===== src/rtl/neopixel_driver.sv =====
// WS2812 strip driver: per-pixel GRB register file loaded by a producer,
// serialised on neo_data as one frame per send_it, followed by a latch interval.
module neopixel_driver #(
    parameter int unsigned NUM_PIXELS   = 5,
    parameter int unsigned T0H          = 17,
    parameter int unsigned T0L          = 40,
    parameter int unsigned T1H          = 35,
    parameter int unsigned T1L          = 30,
    parameter int unsigned RESET_CYCLES = 2500
) (
    input  logic       clock,
    input  logic       reset,
    input  logic       load_color,
    input  logic [2:0] pixel_index,
    input  logic [1:0] color_index,
    input  logic [7:0] color_level,
    input  logic       send_it,
    output logic       neo_data,
    output logic       ready_to_load,
    output logic       ready_to_send,
    output logic       begin_send,
    output logic       done_send,
    output logic       done_wait
);

    localparam int unsigned MAX_H    = (T0H > T1H) ? T0H : T1H;
    localparam int unsigned MAX_L    = (T0L > T1L) ? T0L : T1L;
    localparam int unsigned MAX_HL   = (MAX_H > MAX_L) ? MAX_H : MAX_L;
    localparam int unsigned MAX_T    = (MAX_HL > RESET_CYCLES) ? MAX_HL : RESET_CYCLES;
    localparam int unsigned TMR_W    = $clog2(MAX_T + 1);
    localparam int unsigned NUM_BITS = NUM_PIXELS * 24;
    localparam int unsigned BIT_W    = $clog2(NUM_BITS);
    localparam int unsigned PIX_W    = 3;
    localparam int unsigned POS_W    = 5;
    localparam int unsigned WORD_W   = 24;

    localparam logic [BIT_W-1:0] LAST_BIT = BIT_W'(NUM_BITS - 1);
    localparam logic [POS_W-1:0] LAST_POS = POS_W'(WORD_W - 1);

    typedef enum logic [1:0] {
        IDLE  = 2'd0,
        HIGH  = 2'd1,
        LOW   = 2'd2,
        LATCH = 2'd3
    } state_t;

    state_t                          state_q, state_d;
    logic [TMR_W-1:0]                timer_q, timer_d;
    logic [BIT_W-1:0]                bit_cnt_q, bit_cnt_d;
    logic [PIX_W-1:0]                pix_q, pix_d;
    logic [POS_W-1:0]                pos_q, pos_d;
    logic [WORD_W-1:0]               shift_q, shift_d;
    logic [NUM_PIXELS-1:0][2:0][7:0] mem_q;

    logic neo_data_q, neo_data_d;
    logic ready_q, ready_d;
    logic begin_send_q, begin_send_d;
    logic done_send_q, done_send_d;
    logic done_wait_q, done_wait_d;

    logic              wr_en;
    logic [WORD_W-1:0] first_word;
    logic [WORD_W-1:0] next_word;
    logic [PIX_W-1:0]  pix_nxt;

    // Write qualifier: only in IDLE, only for existing pixels and real colours
    always_comb begin
        wr_en = load_color && (state_q == IDLE)
                && (32'(pixel_index) < NUM_PIXELS) && (color_index != 2'd3);
    end

    // Colour register file; cleared by reset, otherwise persistent
    always_ff @(posedge clock or posedge reset) begin
        if (reset) begin
            mem_q <= '0;
        end else if (wr_en) begin
            for (int p = 0; p < int'(NUM_PIXELS); p++) begin
                for (int c = 0; c < 3; c++) begin
                    if (pixel_index == PIX_W'(p) && color_index == 2'(c)) begin
                        mem_q[p][c] <= color_level;
                    end
                end
            end
        end
    end

    // Pixel 0 word for frame start, forwarding a same-cycle write into it
    always_comb begin
        first_word = {mem_q[0][0], mem_q[0][1], mem_q[0][2]};
        if (wr_en && pixel_index == '0) begin
            case (color_index)
                2'd0:    first_word[23:16] = color_level;
                2'd1:    first_word[15:8]  = color_level;
                2'd2:    first_word[7:0]   = color_level;
                default: first_word        = first_word;
            endcase
        end
    end

    // Word of the pixel following the current one (GRB, green in the MSBs)
    always_comb begin
        pix_nxt   = pix_q + PIX_W'(1);
        next_word = '0;
        for (int p = 0; p < int'(NUM_PIXELS); p++) begin
            if (PIX_W'(p) == pix_nxt) begin
                next_word = {mem_q[p][0], mem_q[p][1], mem_q[p][2]};
            end
        end
    end

    // Next-state, counters and next values of the registered outputs
    always_comb begin
        state_d   = state_q;
        timer_d   = timer_q;
        bit_cnt_d = bit_cnt_q;
        pix_d     = pix_q;
        pos_d     = pos_q;
        shift_d   = shift_q;

        case (state_q)
            IDLE: begin
                if (send_it) begin
                    state_d   = HIGH;
                    bit_cnt_d = '0;
                    pix_d     = '0;
                    pos_d     = '0;
                    shift_d   = first_word;
                    timer_d   = first_word[WORD_W-1] ? TMR_W'(T1H - 1) : TMR_W'(T0H - 1);
                end
            end
            HIGH: begin
                if (timer_q == '0) begin
                    state_d = LOW;
                    timer_d = shift_q[WORD_W-1] ? TMR_W'(T1L - 1) : TMR_W'(T0L - 1);
                end else begin
                    timer_d = timer_q - TMR_W'(1);
                end
            end
            LOW: begin
                if (timer_q == '0) begin
                    if (bit_cnt_q == LAST_BIT) begin
                        state_d = LATCH;
                        timer_d = TMR_W'(RESET_CYCLES - 1);
                    end else begin
                        state_d   = HIGH;
                        bit_cnt_d = bit_cnt_q + BIT_W'(1);
                        if (pos_q == LAST_POS) begin
                            pix_d   = pix_nxt;
                            pos_d   = '0;
                            shift_d = next_word;
                        end else begin
                            pos_d   = pos_q + POS_W'(1);
                            shift_d = {shift_q[WORD_W-2:0], 1'b0};
                        end
                        timer_d = shift_d[WORD_W-1] ? TMR_W'(T1H - 1) : TMR_W'(T0H - 1);
                    end
                end else begin
                    timer_d = timer_q - TMR_W'(1);
                end
            end
            LATCH: begin
                if (timer_q == '0) begin
                    state_d = IDLE;
                end else begin
                    timer_d = timer_q - TMR_W'(1);
                end
            end
            default: begin
                state_d = IDLE;
            end
        endcase

        neo_data_d   = (state_d == HIGH);
        ready_d      = (state_d == IDLE);
        begin_send_d = (state_q == IDLE) && send_it;
        done_send_d  = (state_d == LOW) && (timer_d == '0) && (bit_cnt_d == LAST_BIT);
        done_wait_d  = (state_d == LATCH) && (timer_d == '0);
    end

    // State, datapath and output registers
    always_ff @(posedge clock or posedge reset) begin
        if (reset) begin
            state_q      <= IDLE;
            timer_q      <= '0;
            bit_cnt_q    <= '0;
            pix_q        <= '0;
            pos_q        <= '0;
            shift_q      <= '0;
            neo_data_q   <= 1'b0;
            ready_q      <= 1'b1;
            begin_send_q <= 1'b0;
            done_send_q  <= 1'b0;
            done_wait_q  <= 1'b0;
        end else begin
            state_q      <= state_d;
            timer_q      <= timer_d;
            bit_cnt_q    <= bit_cnt_d;
            pix_q        <= pix_d;
            pos_q        <= pos_d;
            shift_q      <= shift_d;
            neo_data_q   <= neo_data_d;
            ready_q      <= ready_d;
            begin_send_q <= begin_send_d;
            done_send_q  <= done_send_d;
            done_wait_q  <= done_wait_d;
        end
    end

    assign neo_data      = neo_data_q;
    assign ready_to_load = ready_q;
    assign ready_to_send = ready_q;
    assign begin_send    = begin_send_q;
    assign done_send     = done_send_q;
    assign done_wait     = done_wait_q;

endmodule


===== config.mk =====
export PLATFORM = asap7
export DESIGN_NAME = neopixel_driver
export DESIGN_NICKNAME = d
export VERILOG_FILES = /design/src/rtl/neopixel_driver.sv
export SDC_FILE = /design/constraint.sdc
export NUM_CORES = 1
export LEC_CHECK = 0
export BUFFER_PORTS_ARGS = -buffer_cell BUFx4_ASAP7_75t_R
export CAP_MARGIN = 10
export CELL_PAD_IN_SITES_DETAIL_PLACEMENT = 0
export CELL_PAD_IN_SITES_GLOBAL_PLACEMENT = 1
export CORE_ASPECT_RATIO = 0.75
export CORE_UTILIZATION = 45
export CORNER = TC
export CTS_BUF_LIST = BUFx8_ASAP7_75t_R
export CTS_CLUSTER_SIZE = 14
export DETAILED_ROUTE_END_ITERATION = 6
export PLACE_DENSITY_LB_ADDON = 0.1
export SYNTH_ARGS = -nofsm -noshare
export SYNTH_HDL_FRONTEND = slang
export SYNTH_SLANG_ARGS = --single-unit

===== constraint.sdc =====
# times in ps, capacitances in fF
create_clock -name clock -period 870 [get_ports clock]
set_input_delay 87 -clock clock [delete_from_list [all_inputs] [get_ports clock]]
set_output_delay 87 -clock clock [all_outputs]
set_load 10 [all_outputs]

===== asap7_excerpts/config.mk =====
# Excerpt of asap7/config.mk
# The design's config.mk overrides what is set with ?=.
export DONT_USE_CELLS          = *x1p*_ASAP7* *xp*_ASAP7*
export DONT_USE_CELLS          += SDF* ICG*
export PLACE_DENSITY ?= 0.60
export MIN_ROUTING_LAYER       ?= M2
export MIN_CLK_ROUTING_LAYER   ?= M4
export MAX_ROUTING_LAYER       ?= M7

===== asap7_excerpts/tech.lef =====
# Excerpt of asap7/lef/asap7_tech_1x_201209.lef
LAYER M2
  TYPE ROUTING ;
  DIRECTION HORIZONTAL ;
  WIDTH 0.018 ;
  PITCH 0.045 0.036 ;
END M2
LAYER M3
  TYPE ROUTING ;
  DIRECTION VERTICAL ;
  PITCH 0.036 ;
  WIDTH 0.018 ;
END M3
LAYER M4
  TYPE ROUTING ;
  DIRECTION HORIZONTAL ;
  PITCH 0.048 ;
  WIDTH 0.024 ;
END M4
LAYER M5
  TYPE ROUTING ;
  DIRECTION VERTICAL ;
  PITCH 0.048 ;
  WIDTH 0.024 ;
END M5
LAYER M6
  TYPE ROUTING ;
  DIRECTION HORIZONTAL ;
  PITCH 0.064 ;
  WIDTH 0.032 ;
END M6
LAYER M7
  TYPE ROUTING ;
  DIRECTION VERTICAL ;
  PITCH 0.064 ;
  WIDTH 0.032 ;
  TYPE ROUTING ;
  DIRECTION VERTICAL ;
END M7
# Excerpt of asap7/lef/asap7sc7p5t_28_R_1x_220121a.lef
SITE asap7sc7p5t
  CLASS CORE ;
  SIZE 0.054 BY 0.270 ;
END asap7sc7p5t

===== asap7_excerpts/setRC.tcl =====
# Excerpt of asap7/setRC.tcl
# kohm/um and fF/um, for estimates until the routed wires are extracted.
set_layer_rc -layer M2 -resistance 4.62311E-02 -capacitance 1.84542E-01
set_layer_rc -layer M3 -resistance 3.63251E-02 -capacitance 1.53955E-01
set_layer_rc -layer M4 -resistance 2.03083E-02 -capacitance 1.89434E-01
set_layer_rc -layer M5 -resistance 1.93005E-02 -capacitance 1.71593E-01
set_layer_rc -layer M6 -resistance 1.18619E-02 -capacitance 1.76146E-01
set_layer_rc -layer M7 -resistance 1.25311E-02 -capacitance 1.47030E-01
set_wire_rc -signal -resistance 3.23151E-02 -capacitance 1.73323E-01
set_wire_rc -clock -resistance 5.13971E-02 -capacitance 1.44549E-01

===== asap7_excerpts/cells.lib =====
/* Parts of the Liberty data used for synthesis and timing (excerpt, values as in the source). It
   holds, for a selection of cell families, the type with the most total area after synthesis (run
   1). Some cells of the worst setup path after layout (run 1) are included. Some of that path's
   arcs have their delay table, in full. Further tables are examples, with their first few index
   points only. Units and nominal conditions, the same in each file, are given once. Other cells,
   attributes and tables are omitted. */
/* asap7/lib/NLDM/asap7sc7p5t_INVBUF_RVT_TT_nldm_220122.lib.gz */
library (asap7sc7p5t_INVBUF_RVT_TT_nldm_211120) {
  delay_model : table_lookup;
  capacitive_load_unit (1,ff);
  leakage_power_unit : "1pW";
  time_unit : "1ps";
  voltage_unit : "1V";
  nom_temperature : 25;
  nom_voltage : 0.7;
  operating_conditions (PVT_0P7V_25C) {
    process : 1;
    temperature : 25;
    voltage : 0.7;
  }
  lu_table_template (delay_template_7x7_x1) {
    variable_1 : input_net_transition;
    variable_2 : total_output_net_capacitance;
  }
  cell (BUFx2_ASAP7_75t_R) {
    area : 0.0729;
    leakage_power () {
      value : 136.426;
    }
    pin (Y) {
      direction : output;
      function : "A";
      max_capacitance : 92.16;
    }
    pin (A) {
      direction : input;
      capacitance : 0.534279;
    }
  }
  cell (BUFx3_ASAP7_75t_R) {
    area : 0.08748;
    pin (Y) {
      direction : output;
      function : "A";
      max_capacitance : 92.16;
      timing () {
        related_pin : "A";
        timing_sense : positive_unate;
        timing_type : combinational;
        cell_fall (delay_template_7x7_x1) {
          index_1 ("5, 10, 20, 40, 80, 160, 320");
          index_2 ("1.44, 2.88, 5.76, 11.52, 23.04, 46.08, 92.16");
          values ( \
            "16.6395, 18.8667, 22.6254, 29.2754, 41.9648, 67.0208, 116.975", \
            "18.3329, 20.5664, 24.3236, 30.9962, 43.6936, 68.7655, 118.733", \
            "22.0225, 24.2364, 27.9728, 34.4761, 47.1618, 72.2073, 122.171", \
            "28.2286, 30.5576, 34.4179, 41.1153, 53.6814, 78.6843, 128.637", \
            "36.802, 39.3076, 43.3931, 50.3196, 63.009, 88.0221, 137.98", \
            "48.5232, 51.374, 55.7983, 62.9923, 75.8811, 100.929, 150.946", \
            "64.3952, 67.6884, 72.6856, 80.5673, 93.6845, 118.575, 168.232" \
          );
        }
      }
    }
    pin (A) {
      direction : input;
      capacitance : 0.62959;
    }
  }
  cell (INVx1_ASAP7_75t_R) {
    area : 0.04374;
    pin (Y) {
      direction : output;
      function : "!A";
      max_capacitance : 46.08;
      timing () {
        related_pin : "A";
        timing_sense : negative_unate;
        timing_type : combinational;
        cell_rise (delay_template_7x7_x1) {
          index_1 ("5, 10, 20, 40, 80, 160, 320");
          index_2 ("0.72, 1.44, 2.88, 5.76, 11.52, 23.04, 46.08");
          values ( \
            "6.90715, 9.84125, 15.5755, 26.9756, 49.6911, 95.0852, 185.841", \
            "8.69936, 11.6159, 17.3129, 28.738, 51.4415, 96.774, 187.526", \
            "11.5932, 15.2686, 21.1646, 32.4575, 55.0418, 100.506, 191.151", \
            "15.6899, 20.6986, 28.2361, 39.9619, 62.513, 107.798, 198.791", \
            "21.0838, 28.1233, 38.7407, 54.3196, 77.9532, 123.03, 213.516", \
            "28.5652, 38.3047, 53.061, 74.7708, 106.1, 154.007, 243.749", \
            "38.8422, 52.0426, 72.259, 102.852, 146.785, 210.057, 305.864" \
          );
        }
      }
    }
    pin (A) {
      direction : input;
      capacitance : 0.619928;
    }
  }
}
/* asap7/lib/NLDM/asap7sc7p5t_OA_RVT_TT_nldm_211120.lib.gz */
library (asap7sc7p5t_OA_RVT_TT_nldm_211120) {
  cell (OA21x2_ASAP7_75t_R) {
    area : 0.10206;
    leakage_power () {
      value : 177.822;
    }
    pin (Y) {
      direction : output;
      function : "(A1 * B) + (A2 * B)";
      max_capacitance : 92.16;
    }
    pin (A1) {
      direction : input;
      capacitance : 0.554684;
    }
    pin (A2) {
      direction : input;
      capacitance : 0.584891;
    }
    pin (B) {
      direction : input;
      capacitance : 0.572654;
    }
  }
}
/* asap7/lib/NLDM/asap7sc7p5t_SEQ_RVT_TT_nldm_220123.lib */
library (asap7sc7p5t_SEQ_RVT_TT_nldm_220123) {
  power_lut_template (passive_power_template_7x1) {
    variable_1 : input_transition_time;
  }
  cell (DFFASRHQNx1_ASAP7_75t_R) {
    area : 0.37908;
    leakage_power () {
      value : 288.555;
    }
    pin (QN) {
      direction : output;
      function : "IQN";
      max_capacitance : 46.08;
    }
    pin (CLK) {
      direction : input;
      capacitance : 0.462899;
      internal_power () {
        when : "(!D * !RESETN * !SETN * !QN)";
        rise_power (passive_power_template_7x1) {
          index_1 ("5, 10, 20");
          values ( \
            "0.267014, 0.264108, 0.259228" \
          );
        }
      }
    }
    pin (D) {
      direction : input;
      capacitance : 0.561679;
    }
    pin (RESETN) {
      direction : input;
      capacitance : 0.73979;
    }
    pin (SETN) {
      direction : input;
      capacitance : 1.07945;
    }
    ff (IQN,IQNN) {
      clear : "!SETN";
      clocked_on : "CLK";
      next_state : "!D";
      preset : "!RESETN";
    }
  }
}
/* asap7/lib/NLDM/asap7sc7p5t_SIMPLE_RVT_TT_nldm_211120.lib.gz */
library (asap7sc7p5t_SIMPLE_RVT_TT_nldm_211120) {
  lu_table_template (delay_template_7x7_x1) {
    variable_1 : input_net_transition;
    variable_2 : total_output_net_capacitance;
  }
  cell (NAND2x1_ASAP7_75t_R) {
    area : 0.08748;
    leakage_power () {
      value : 91.2355;
    }
    pin (Y) {
      direction : output;
      function : "(!A) + (!B)";
      max_capacitance : 46.08;
      timing () {
        related_pin : "B";
        timing_sense : negative_unate;
        timing_type : combinational;
        cell_rise (delay_template_7x7_x1) {
          index_1 ("5, 10, 20, 40, 80, 160, 320");
          index_2 ("0.72, 1.44, 2.88, 5.76, 11.52, 23.04, 46.08");
          values ( \
            "8.419, 11.4826, 17.3441, 28.825, 51.5979, 97.0323, 187.847", \
            "10.162, 13.1686, 19.0423, 30.5922, 53.3917, 98.8044, 189.635", \
            "13.3084, 16.7799, 22.6515, 34.1504, 57.0868, 102.469, 193.251", \
            "17.7759, 22.5123, 29.8862, 41.8162, 64.6018, 110.272, 200.694", \
            "24.1527, 30.6965, 40.686, 55.8825, 79.3889, 124.63, 215.237", \
            "33.4962, 42.2914, 56.0224, 77.1194, 108.249, 155.287, 246.146", \
            "47.5216, 58.9688, 78.0247, 106.629, 149.89, 212.137, 307.112" \
          );
        }
      }
    }
    pin (A) {
      direction : input;
      capacitance : 0.990183;
    }
    pin (B) {
      direction : input;
      capacitance : 0.990331;
    }
  }
}

# Word-level counts from Yosys, hierarchy flattened
# Index checks and enable logic that the tools add are counted.
classes:
  addsub: 4
  n_lt_le_gt_ge: 1
  n_eq_ne: 24
  muxes: 46
  n_reduce_logical: 48
ops:
  columns: ["op", "n"]
  rows:
  - ["two-way mux 24 bit", 13]
  - ["two-way mux 12 bit", 5]
  - ["one-hot mux 12 bit (4 select lines)", 1]
  - ["one-hot mux 24 bit (2 select lines)", 1]
  - ["AND reduction 2 bit", 15]
  - ["logical NOT 12 bit", 2]
  - ["two-way mux 8 bit", 3]
  - ["logical AND 1 bit", 23]
  - ["two-way mux 7 bit", 3]
  - ["two-way mux 5 bit", 4]
  - ["two-way mux 6 bit", 3]
  - ["equality test 7 bit, second input constant", 2]
  - ["one-hot mux 7 bit (2 select lines)", 1]
  - ["two-way mux 3 bit", 4]
  - ["subtractor 12 x 1 -> 12 bit, second input constant", 1]
  - ["equality test 2 bit, second input constant", 5]
  - ["two-way mux 2 bit", 5]
  - ["inequality test 2 bit, second input constant", 5]
  - ["one-hot mux 5 bit (2 select lines)", 1]
  - ["one-hot mux 2 bit (4 select lines)", 1]
  - ["adder 7 x 1 -> 7 bit, second input constant", 1]
  - ["equality test 2 x 1 -> 1 bit, second input constant", 3]
  - ["equality test 2 x 3 -> 1 bit, first input constant", 2]
  - ["equality test 3 x 2 -> 1 bit, second input constant", 2]
  - ["14 further kinds", 17]
word_totals:
  register_bits: 178
  wordCells: 149

# Depth between registers and ports, before layout
# Gate-level depths: netlist (run 1).
depth:
  word_depth: 18
  depth_mapped: 10

# Worst setup path after synthesis (run 1)
# Ideal clock, no wire load.
synth_timing:
  path_type: "reg-to-reg"
  startpoint: "reg timer_q[1]"
  endpoint: "reg done_send_q (netlist: done_send)"
  setup_time_ps: 22.0
  arrival_time_ps: 355.0
  path_slack_ps: 493.0
  stages_incl_launch_ff: 9
  synth_period_minus_slack_ps: 377.0
  cell_sequence: "DFFASRHQNx1 AND4x1 BUFx6f AND5x1 OA22x2 AND4x1 AND5x1 AND5x1 AND5x2"
synth_between:
  elab_chain_cells: 6
synth_lines:
  columns: ["item", "line_no", "rtl"]
  rows:
  - ["start, declared", "48", "logic [TMR_W-1:0] timer_q, timer_d;"]
  - ["start signal, assigned", "196", "timer_q <= timer_d;"]
  - ["subtractor 12 x 1 -> 12 bit / logical NOT 12 bit (equally long branches)", null, null]
  - ["two-way mux 12 bit (tied with other cells)", "162", "if (timer_q == '0) begin"]
  - ["one-hot mux 12 bit (4 select lines) / one-hot mux 2 bit (4 select lines) (equally long branches)", "120", "case (state_q)"]
  - ["logical NOT 12 bit / equality test 2 bit (equally long branches)", "176", "done_send_d = (state_d == LOW) && (timer_d == '0) && (bit_cnt_d == LAST_BIT);"]
  - ["logical AND 1 bit", "176", null]
  - ["logical AND 1 bit (*)", "176", null]
  - ["via done_send_d", "58", "logic done_send_q, done_send_d;"]
  - ["end signal, assigned", "204", "done_send_q <= done_send_d;"]
  - ["end, declared", "58", null]
# Mark *: on every way through the listed nets, which the timed path passes. The rest lies on a longest branch.
# A chain may end at the register's enable or synchronous reset.

# Worst setup path after layout (run 1)
layout_timing:
  startpoint: "reg state_q[1]"
  endpoint: "reg shift_q[12]"
layout_between:
  elab_chain_cells: 8
layout_lines:
  columns: ["item", "line_no", "rtl"]
  rows:
  - ["start, declared", "47", "state_t state_q, state_d;"]
  - ["start signal, assigned", "195", "state_q <= state_d;"]
  - ["logical NOT 2 bit", "68, 120", null]
  - ["logical AND 1 bit", "68", "wr_en = load_color && (state_q == IDLE)"]
  - ["logical AND 1 bit (2 in series)", "69", "&& (32'(pixel_index) < NUM_PIXELS) && (color_index != 2'd3);"]
  - ["logical AND 1 bit", "90", "if (wr_en && pixel_index == '0) begin"]
  - ["two-way mux 24 bit", "90", null]
  - ["two-way mux 24 bit", "122", "if (send_it) begin"]
  - ["one-hot mux 24 bit (2 select lines)", "120", null]
  - ["end signal, assigned", "200", "shift_q <= shift_d;"]
  - ["end, declared", "52", "logic [WORD_W-1:0] shift_q, shift_d;"]
# Several ways; a longest one is shown, not always the timed one. The select of a mux whose other input is x is not followed.

# Use of the excerpt's cells after synthesis (run 1)
synth_cells_by_type:
  columns: ["cell", "n", "total_area_um2"]
  rows:
  - ["DFFASRHQNx1", 178, 67.476]
  - ["OA21x2", 151, 15.411]
  - ["NAND2x1", 146, 12.772]
  - ["BUFx2", 65, 4.738]
  - ["INVx1", 93, 4.068]
  - ["BUFx3", 2, 0.175]
  - ["types not in the excerpt (33)", 299, 35.269]
  - ["all cells", 934, 139.910]

# Cell delays on the worst setup path of the routed design (run 1)
# Extracted parasitics: loads include the wires, and delays are computed at the effective capacitance, not at the whole load.
layout_path_start:
  path_type: "reg-to-reg"
  launch_clock_arrival_ps: 65.4
layout_arcs:
  columns: ["cell", "arc", "edges", "wire_delay_in_ps", "in_slew_ps", "output_load_fF", "arc_delay_ps", "out_arrival_ps"]
  rows:
  - ["DFFASRHQNx1", "CLK->QN", "rise->fall", 0.0, 18.2, 8.64, 95.3, 160.7]
  - ["INVx1", "A->Y", "fall->rise", 1.2, 78.9, 3.83, 43.4, 205.3]
  - ["NAND2x1", "B->Y", "rise->fall", 0.3, 53.1, 0.68, 13.7, 219.2]
  - ["BUFx3", "A->Y", "fall->fall", 0.1, 16.1, 25.83, 45.1, 264.4]
  - ["OR4x1", "A->Y", "fall->fall", 2.0, 69.6, 6.62, 71.7, 338.0]
  - ["AND2x2", "B->Y", "fall->fall", 1.3, 56.8, 41.46, 93.1, 432.5]
  - ["NAND2x1", "B->Y", "fall->rise", 16.5, 168.5, 0.70, 33.9, 482.9]
  - ["OA21x2", "B->Y", "rise->rise", 0.1, 36.5, 0.62, 26.5, 509.4]
layout_path_end:
  arrival_time_ps: 509.5
  required_time_ps: 916.1
  path_slack_ps: 406.6

==> results of run 1 <==
## worst max-delay path by stage
stage / startpoint / to / cells after the start
6_report: state_q[1]$_DFF_PP0_ / shift_q[12]$_DFFE_PP0P_ / 7
5_1_grt: state_q[1]$_DFF_PP0_ / shift_q[12]$_DFFE_PP0P_ / 7
4_1_cts: state_q[1]$_DFF_PP0_ / shift_q[0]$_DFFE_PP0P_ / 7
3_5_place_dp: state_q[1]$_DFF_PP0_ / done_send$_DFF_PP0_ / 8
3_3_place_gp: state_q[1]$_DFF_PP0_ / done_send$_DFF_PP0_ / 8
2_1_floorplan: reset / ready_to_load$_DFF_PP1_ / 1
## layout by cell type (no fill, tap or decap), types with 2 or more instances in the layout
cell,instances
DFFASRHQNx1,178
TIEHIx1,178
OA21x2,151
NAND2x1,146
INVx1,93
OR3x1,42
OAI21x1,31
OA22x2,25
OA222x2,22
AO222x2,22
AO21x1,22
BUFx4,22
AND2x2,18
AND3x1,18
BUFx8,18
NOR2x1,15
OR2x2,10
OR4x1,8
AOI21x1,8
AND4x1,7
OA211x2,6
AND5x1,6
OR5x1,5
NAND3x1,4
AO32x1,4
AOI22x1,3
AO221x1,3
AND4x2,3
INVx2,3
INVx5,3
INVx3,3
BUFx3,3
OAI22x1,2
XOR2x2,2
OR4x2,2
INVx4,2
## sequential cells by signal, indices dropped and copies added, names as in the netlist
register / flops
bit_cnt_q: 7
neo_data: 1
ready_to_load: 1
timer_q: 12
begin_send: 1
done_send: 1
shift_q: 24
state_q: 2
pos_q: 5
pix_q: 3
mem_q: 120
done_wait: 1
## layer usage
| layer | routed length (um) | vias to the layer above | global-route usage [%] |
|---|---|---|---|
| M7 | 0 | - | 0 |
| M6 | 0 | 0 | 0 |
| M5 | 46 | 0 | 1.885 |
| M4 | 318 | 32 | 3.048 |
| M3 | 1353 | 576 | 16.91 |
| M2 | 1489 | 5613 | 28.69 |
| M1 | - | 3403 | - |
## cells by family (layout without fill, tap and decap cells)
| group | Yosys count | in the layout |
|---|---|---|
| AOI/OAI and AO/OA | 301 | 301 |
| other | 1 | 178 |
| DFF | 178 | 178 |
| buffers and inverters | 163 | 151 |
| and+or+nand+nor | 288 | 288 |
| xor gates and xnor gates | 3 | 3 |
## report_power, final
group	total (mW)	internal, mW	leakage [nW]	switching [mW]
combinational	0.263	0.129	78.8	0.134
sequential	0.292	0.254	32.8	0.0378
clock	0.168	0.0767	5.49	0.0915
total	0.724	0.461	117	0.263
## through the flow
stage	setup slack (ps)	utilization (%)	instance area (um2)	cells
2_1_floorplan	106.6	-	147.7	1111
3_3_place_gp	420.0	48.30	148.3	1179
3_5_place_dp	413.2	48.30	148.3	1179
4_1_cts	408.9	49.73	152.7	1210
5_1_grt	384.7	49.88	153.1	1211
6_report	406.6	49.88	153.1	1211
## cell type report
class	count	area [um2]	share of cell area [%]
inverter	93	4.112	2.685
clock buffer	18	3.149	2.057
timing repair buffer	27	3.091	2.019
clock inverter	13	1.268	0.8284
multi-input combinational	592	62.97	41.13
sequential	178	67.48	44.07
tap	112	3.266	2.133
tie	178	7.786	5.085
## worst reg2reg max path, stage delays in order (launching register included)
cell and delay (ps):
DFFASRHQNx1 95, INVx1 45, NAND2x1 14, BUFx3 45, OR4x1 74, AND2x2 94
NAND2x1 50, OA21x2 27
==> flow_metrics.tcl, run 1 <==
set metrics [dict create \
    syn_to_final_growth_pct 9.441 \
    grt_setup_unrepaired "no" \
    r2r_cells 7 \
    fin_crit_sh_pct 53.26 \
    cp_cell_sequence "INVx1 > NAND2x1 > BUFx3 > OR4x1 > AND2x2 > NAND2x1 > OA21x2" \
    ys_seq_area_share_pct 48.23 \
    track_usage_pct 10.16 \
    worstPathMaxFanout 45 \
    drcViolationCount 0 \
    path_class "reg -> reg" \
    max_slew.worst_pin.slew_ps 215.0 \
    synth.distinct_cells 39 \
    viasPerCell 7.947 \
    boundaryPins 23 \
    coreArea_um2 307.0 \
    synth_xor_area_share_pct 0.3439 \
    hold_violations 0 \
    clk_pin_slew_ps 18 \
    die_w_um 22.36 \
    fin_tns_setup_ps 0 \
    synth.top_cell.area_share_pct 48.23 \
    crit_arrival_ps 509 \
    crit_top_cell "NAND2x1" \
    final_max_slew_viol_count 0 \
    rrSetupSlack_ps 407 \
    p_leak_nw 117.0 \
    r2r_start "state_q[1]$_DFF_PP0_" \
    finalSetupViolCount 0 \
    grt.overflow.total 0 \
    wl_per_cell_um 2.649 \
    hp-class "in -> async" \
    grt_pass1_vias 8182 \
    r2r_end "shift_q[12]$_DFFE_PP0P_" \
    post-synth-top-count-cell "DFFASRHQNx1" \
    clkSinkCount 178 \
    fill_cells 1598 \
    synth_compound_area_share_pct 25.68 \
    postCtsSetupBuffers 0 \
    ant_nets 0 \
    status "complete, no violations" \
    cpMaxStageDelayCell "DFFASRHQNx1" \
    synth-seq-cells 178 \
    synthAdderAreaFrac_pct 0 \
    power_uw 723.7 \
    synthSimpleGateAreaFrac_pct 18.99 \
    worstPathRequired_ps 916 \
    endpoint_kind "flop" \
    fmax_mhz 2158 \
    num_vias 9624 \
    synthFlopType "DFFASRHQNx1" \
    yosys_warnings 1 \
    numCtsBuffers 17 \
    cp-start-kind "flop" \
    synth_comb_area_leader "compound AO/OA/AOI/OAI gates" \
    drive_above_1_share_pct 29.48 \
    gp_congestion 0.5655 \
    syn_area_um2 139.9 \
    critPathBufInv 2 \
    fp.dieH_um 17.27 \
    synth_area_leaders "DFFASRHQNx1 (48%), OA21x2 (11%), NAND2x1 (9.1%)" \
    port_buffers 22 \
    powerDensity_nw_per_um2 4726 \
    firstDrtPassIters 4 \
    relSlewSlack_pct 32.82 \
    skew_ps 4.880 \
    initial_core_util_pct 45.57 \
    avgSynthCellArea_um2 0.1498 \
    routed_wl_um 3208 \
    cts_max_level 4 \
    whs_ps 43.79 \
    synthArstFlopShare_pct 100.0 \
    synthCells 934 \
    num_antenna_cells 0 \
    rows 56 \
    min_period_ps 463.4 \
    dieArea_um2 386.2 \
    cts-resized-gates 0 \
    cts_tree "built" \
    path_delay_family "simple AND/OR/NAND/NOR gates" \
    grt_max_degree 125 \
    dp_hpwl_um 2070 \
    cts-root-buf "BUFx8" \
    yosysTopAreaCell "DFFASRHQNx1" \
    nNetsFinal 1104 \
    clk_latency_ps 66 \
    cts_hold_buf 0 \
    clockBufferDepth 2 \
    yosys-top-cells-count "DFFASRHQNx1 (178), OA21x2 (151), NAND2x1 (146)" \
    maxCapViolations 0 \
    grt_pass1_wl_um 4867 \
    slowest_delay_ps 95 \
    vdd_drop_max_mv 1.668 \
    drt-initial-drc-count 258 \
]
No activity file was read; power rests on OpenSTA's default activity.
==> run 2: changes to the inputs <==
- ABC_AREA: default -> 1
- clock period: 870 -> 439 ps (I/O delays scaled with it)
==> run 2 against run 1 <==
Compared with the run above:
- cell count grew 16%
- via count grew 5.8%
- clock power grew 110%
- synthesized area grew 6.5%
- clock skew grew 4.3 ps
- first-iteration DRC count grew 5.0%
- worst setup slack lost 380 ps
- final area grew 7.2%
- combinational power shrank 43%
- register-to-register slack lost 380 ps
- largest cell class is now multi-input gates
- largest power group unchanged
- highest routed layer unchanged
==> flow_metrics.tcl, run 2 <==
set metrics [dict create \
    status "complete, no violations" \
    boundaryPins 23 \
    initial_core_util_pct 45.42 \
    min_period_ps 413.5 \
    fill_cells 1813 \
    syn_area_um2 149.0 \
    syn_to_final_growth_pct 10.19 \
    post-synth-top-count-cell "DFFASRHQNx1" \
    die_w_um 23.01 \
    worstPathMaxFanout 24 \
    r2r_cells 9 \
    whs_ps 1.078 \
    powerDensity_nw_per_um2 5255 \
    dp_cells 1367 \
    nNetsFinal 1287 \
    fin_crit_sh_pct 94.20 \
    drive_above_1_share_pct 12.78 \
    cts-root-buf "BUFx8" \
    grt.overflow.total 0 \
    synth.top_cell.area_share_pct 45.28 \
    cts_tree "built" \
    synth-seq-cells 178 \
    track_usage_pct 10.17 \
    final-seq-area_um2 67.48 \
    gp_congestion 0.5826 \
    worstPathRequired_ps 487 \
    viasPerCell 7.279 \
    p_leak_nw 125.1 \
    utilization_pct 50.04 \
    ys_seq_area_share_pct 45.28 \
    grt_pass1_wl_um 5089 \
    top_regs "mem_q x120, shift_q x24, timer_q x12" \
    cp-start-kind "flop" \
    path_class "reg -> reg" \
    routed_wl_um 3398 \
    yosys-top-cells-count "DFFASRHQNx1 (178), INVx1 (176), NOR2x1 (155)" \
    final_max_slew_viol_count 0 \
    maxCapViolations 0 \
    hp-class "in -> async" \
    top_register "mem_q" \
    grt_max_degree 80 \
    grt_pass1_vias 8577 \
    drt-initial-drc-count 271 \
    fin_tns_setup_ps 0 \
    crit_arrival_ps 462 \
    clkSinkCount 178 \
    fp.dieH_um 17.76 \
    rrSetupSlack_ps 25 \
    wl_per_cell_um 2.429 \
    yosysTopAreaCell "DFFASRHQNx1" \
    numCtsBuffers 17 \
    ant_nets 0 \
    endpoint_kind "flop" \
    finalSetupViolCount 0 \
    largest_reg_flops 120 \
    grt_setup_unrepaired "no" \
    final_cell_mix "DFFASRHQNx1 (178), TIEHIx1 (178), INVx1 (174), NOR2x1 (155), AO21x1 (129)" \
    hold_violations 0 \
    clockBufferDepth 2 \
    skew_ps 9.178 \
    synthCells 1093 \
    dp_hpwl_um 2480 \
    vdd_drop_max_mv 2.199 \
    drcViolationCount 0 \
    fin_area_um2 164.2 \
    synthArstFlopShare_pct 100.0 \
    fmax_mhz 2418 \
    max_slew.worst_pin.slew_ps 196.5 \
    clk_latency_ps 71 \
    num_antenna_cells 0 \
    avgSynthCellArea_um2 0.1363 \
    cts_max_level 4 \
    clk_pin_slew_ps 22 \
    num_vias 10180 \
    port_buffers 22 \
    place_area_um2 159.3 \
    final_cells 1399 \
    r2r_end "shift_q[0]$_DFFE_PP0P_" \
    relSlewSlack_pct 38.60 \
    synth.distinct_cells 33 \
    dieArea_um2 408.7 \
    firstDrtPassIters 4 \
    rows 58 \
    r2r_start "state_q[0]$_DFF_PP0_" \
    synth_area_leaders "DFFASRHQNx1 (45%), NOR2x1 (9.1%), AO21x1 (7.6%)" \
    multi_input_area_um2 68.16 \
    yosys_warnings 1 \
    coreArea_um2 328.1 \
    synthFlopType "DFFASRHQNx1" \
]
[run 2: changes by cell type in the layout (fill, tap and decap cells not counted), sizes merged, moves of 25 or more]
cell,delta
AOI22,+26
NAND2,-26
OR3,-25
OA21,-132
NOR2,+151
AO21,+107
INV,+90
[run 2: per-stage QoR]
stage | power, mW | worst slack [ps]
finish | 0.8628 | 25.47
floorplan | 0.4987 | 55.67
detailed placement | 0.5227 | 8.423
global placement | 0.5234 | 15.29
CTS | 0.8666 | 11.36
global route | 0.8895 | 7.850
[run 2: logic make-up after synthesis]
group	Yosys count	share of synthesized area (%)
buf+inv	244	8.952
simple gates	378	24.10
xor+xnor	6	0.6457
compound gates	286	21.00
flops	178	45.28
other cells	1	0.02935
[run 2: routing by layer]
metal  wire length [um]  vias up  part of all wire [%]  GRT usage, %
M1                    -     3690                     -             -
M2                 1528     5887                    45         28.36
M3                 1508      569                    44         17.95
M4                  323       37                   9.5         2.506
M5                   38        0                   1.1         1.582
M6                    0        0                     0             0
M7                    0        -                     0             0
[run 2: layout make-up]
type                    instances  area share (%)
clock inverters                14           1.039
repair buffers                 42           2.646
clock buffers                  18           1.918
multi-input cells             670           41.51
flip-flops and latches        178           41.09
tie cells                     178           4.742
inverters                     183           4.990
well taps                     116           2.060
[run 2: worst max-delay path, stage by stage (launching register included)]
cell,delay (ps)
DFFASRHQNx1,88
NAND2x2,50
NOR2x2,39
NOR2x2,28
INVx2,20
NOR2x2,36
INVx3,49
OR3x1,45
OAI21x1,9
AO21x1,18
[run 2: worst max path at each step]
stage | start | end | slack [ps] | cells after the start
global placement | state_q[1]$_DFF_PP0_ | shift_q[4]$_DFFE_PP0P_ | 15 | 8
finish | state_q[0]$_DFF_PP0_ | shift_q[0]$_DFFE_PP0P_ | 25 | 9
CTS | state_q[1]$_DFF_PP0_ | shift_q[5]$_DFFE_PP0P_ | 11 | 8
floorplan | reset | ready_to_load$_DFF_PP1_ | 56 | 1
detailed placement | state_q[1]$_DFF_PP0_ | shift_q[5]$_DFFE_PP0P_ | 8 | 8
global route | state_q[1]$_DFF_PP0_ | shift_q[0]$_DFFE_PP0P_ | 8 | 8
[run 2: timing repair]
action	CTS	global route
gates resized for setup	0	2
setup buffers	0	0
setup endpoints to repair	0	12
hold buffers	0	0
hold endpoints to repair	0	0
[run 2: power by group]
group	total [mW]	leakage (nW)	switching, mW	internal [mW]
Combinational	0.149	89.6	0.0977	0.0510
Sequential	0.365	29.6	0.0174	0.347
Clock	0.349	5.82	0.194	0.156
Total	0.863	125	0.309	0.554
==> run 3: changes to the inputs <==
- RECOVER_POWER: default -> 50
==> run 3 against run 2 <==
Compared with the run above:
- total power barely moved
- critical path depth unchanged
- sequential power hardly changed
- die area unchanged
- wire length up 0.12%
- count of clock-buffer cells in the layout unchanged
- first-iteration DRC count is 1.1% lower
- register-to-register slack worse by 2 ps
- core utilization down 0.071 points
- via count rose by 0.48%
==> flow_metrics.tcl, run 3 (same netlist as run 2, synthesis figures left out) <==
set metrics [dict create \
    largest_reg_flops 120 \
    endpoint_kind "flop" \
    place_area_um2 159.3 \
    vdd_drop_max_mv 2.193 \
    grt_max_degree 80 \
    dp_hpwl_um 2480 \
    finalSetupViolCount 0 \
    rows 58 \
    cp_cell_sequence "NAND2x2 > NOR2x2 > NOR2x2 > INVx2 > NOR2x2 > INVx3 > OR3x1 > OAI21x1 > AO21x1" \
    fp.dieH_um 17.76 \
    cts-root-buf "BUFx8" \
    wl_per_cell_um 2.432 \
    critPathBufInv 2 \
    viasPerCell 7.314 \
    max_slew.worst_pin.slew_ps 194.0 \
    cts_max_level 4 \
    final_cells 1399 \
    skew_ps 8.898 \
    rrSetupSlack_ps 24 \
    crit_arrival_ps 463 \
    boundaryPins 23 \
    fin_area_um2 164.0 \
    hp-class "in -> async" \
    relSlewSlack_pct 39.38 \
    cpMaxStageDelayCell "DFFASRHQNx1" \
    clk_latency_ps 71 \
    powerDensity_nw_per_um2 5260 \
    postCtsSetupBuffers 0 \
    syn_to_final_growth_pct 10.03 \
    dieArea_um2 408.7 \
    worstPathRequired_ps 487 \
    ant_nets 0 \
    fin_tns_setup_ps 0 \
    wl_m2_um 1541 \
    initial_core_util_pct 45.42 \
    port_buffers 22 \
    hold_violations 0 \
    clkSinkCount 178 \
    coreArea_um2 328.1 \
    path_delay_family "simple AND/OR/NAND/NOR gates" \
    clockBufferDepth 2 \
    fmax_mhz 2408 \
    routed_wl_um 3402 \
    grt_pass1_wl_um 5089 \
    track_usage_pct 10.17 \
    top_register "mem_q" \
    p_leak_nw 124.5 \
    wl_m3_um 1511 \
    grt_setup_unrepaired "no" \
    final.setup.worst_slack_ps 23.63 \
    r2r_start "state_q[0]$_DFF_PP0_" \
    gp_congestion 0.5826 \
    min_period_ps 415.4 \
    final_cell_mix "DFFASRHQNx1 (178), TIEHIx1 (178), INVx1 (174), NOR2x1 (155), AO21x1 (129)" \
    dp_cells 1367 \
    drive_above_1_share_pct 12.78 \
    wl_m4_um 310 \
    final_max_slew_viol_count 0 \
    die_w_um 23.01 \
    maxCapViolations 0 \
    power_uw 862.4 \
    slowest_delay_ps 88 \
    status "complete, no violations" \
    grt_pass1_vias 8577 \
    startpoint "state_q[0]$_DFF_PP0_" \
    top_regs "mem_q x120, shift_q x24, timer_q x12" \
    worstPathMaxFanout 24 \
    nNetsFinal 1287 \
    clk_pin_slew_ps 22 \
    pre_cts_ws_ps 8.423 \
    cts_tree "built" \
    path_class "reg -> reg" \
    drcViolationCount 0 \
    num_vias 10230 \
    firstDrtPassIters 4 \
    drt-initial-drc-count 268 \
    fin_crit_sh_pct 94.62 \
    numCtsBuffers 17 \
    grt.overflow.total 0 \
    cp-start-kind "flop" \
    num_antenna_cells 0 \
    crit_top_cell "NOR2x2" \
]
run 3: cell types whose count changed in the layout (fill, tap and decap cells not counted):
cell / before / now
BUFx2: 0 / 6
BUFx3: 14 / 12
BUFx4: 22 / 20
BUFx6f: 6 / 4
run 3: worst paths after layout:
path	end	depth (start not counted)
max	shift_q[0]$_DFFE_PP0P_	9
min	mem_q[59]$_DFFE_PP0P_	2
max reg2reg	shift_q[0]$_DFFE_PP0P_	9
min reg2reg	shift_q[4]$_DFFE_PP0P_	1
max in group asynchronous	mem_q[94]$_DFFE_PP0P_	3
min in group clock	mem_q[104]$_DFFE_PP0P_	2
run 3: timing repair:
item	CTS	global route
setup endpoints to repair	0	12
hold buffers	0	0
gates resized for setup	0	2
run 3: layer usage:
layer  vias up  GRT usage, %  share of wire (%)
M1        3690             -                  -
M2        5910         28.36                 45
M3         593         17.95                 44
M4          39         2.506                9.1
M5           0         1.582                1.1
M6           0             0                  0
M7           -             0                  0
run 3: final cells by class:
type                       instances  area [um2]
clock inverter                    14       1.706
inverter                         183       8.194
fill                            1815       164.1
clock buffer                      18       3.149
sequential                       178       67.48
multi-input combinational        670       68.16
tie                              178       7.786
timing repair buffer              42       4.112
tap                              116       3.383
run 3: report_power, final:
| group | switching [mW] | internal [mW] |
|---|---|---|
| registers | 0.0174 | 0.347 |
| clock network | 0.194 | 0.156 |
| logic | 0.0979 | 0.0505 |
run 3: per-stage QoR:
| stage | hold WS [ps] | util, % |
|---|---|---|
| floorplan | 53.56 | - |
| global placement | 57.12 | 48.56 |
| detailed placement | 56.52 | 48.56 |
| CTS | 10.57 | 50.04 |
| global route | 3.220 | 49.97 |
| finish | 1.244 | 49.97 |
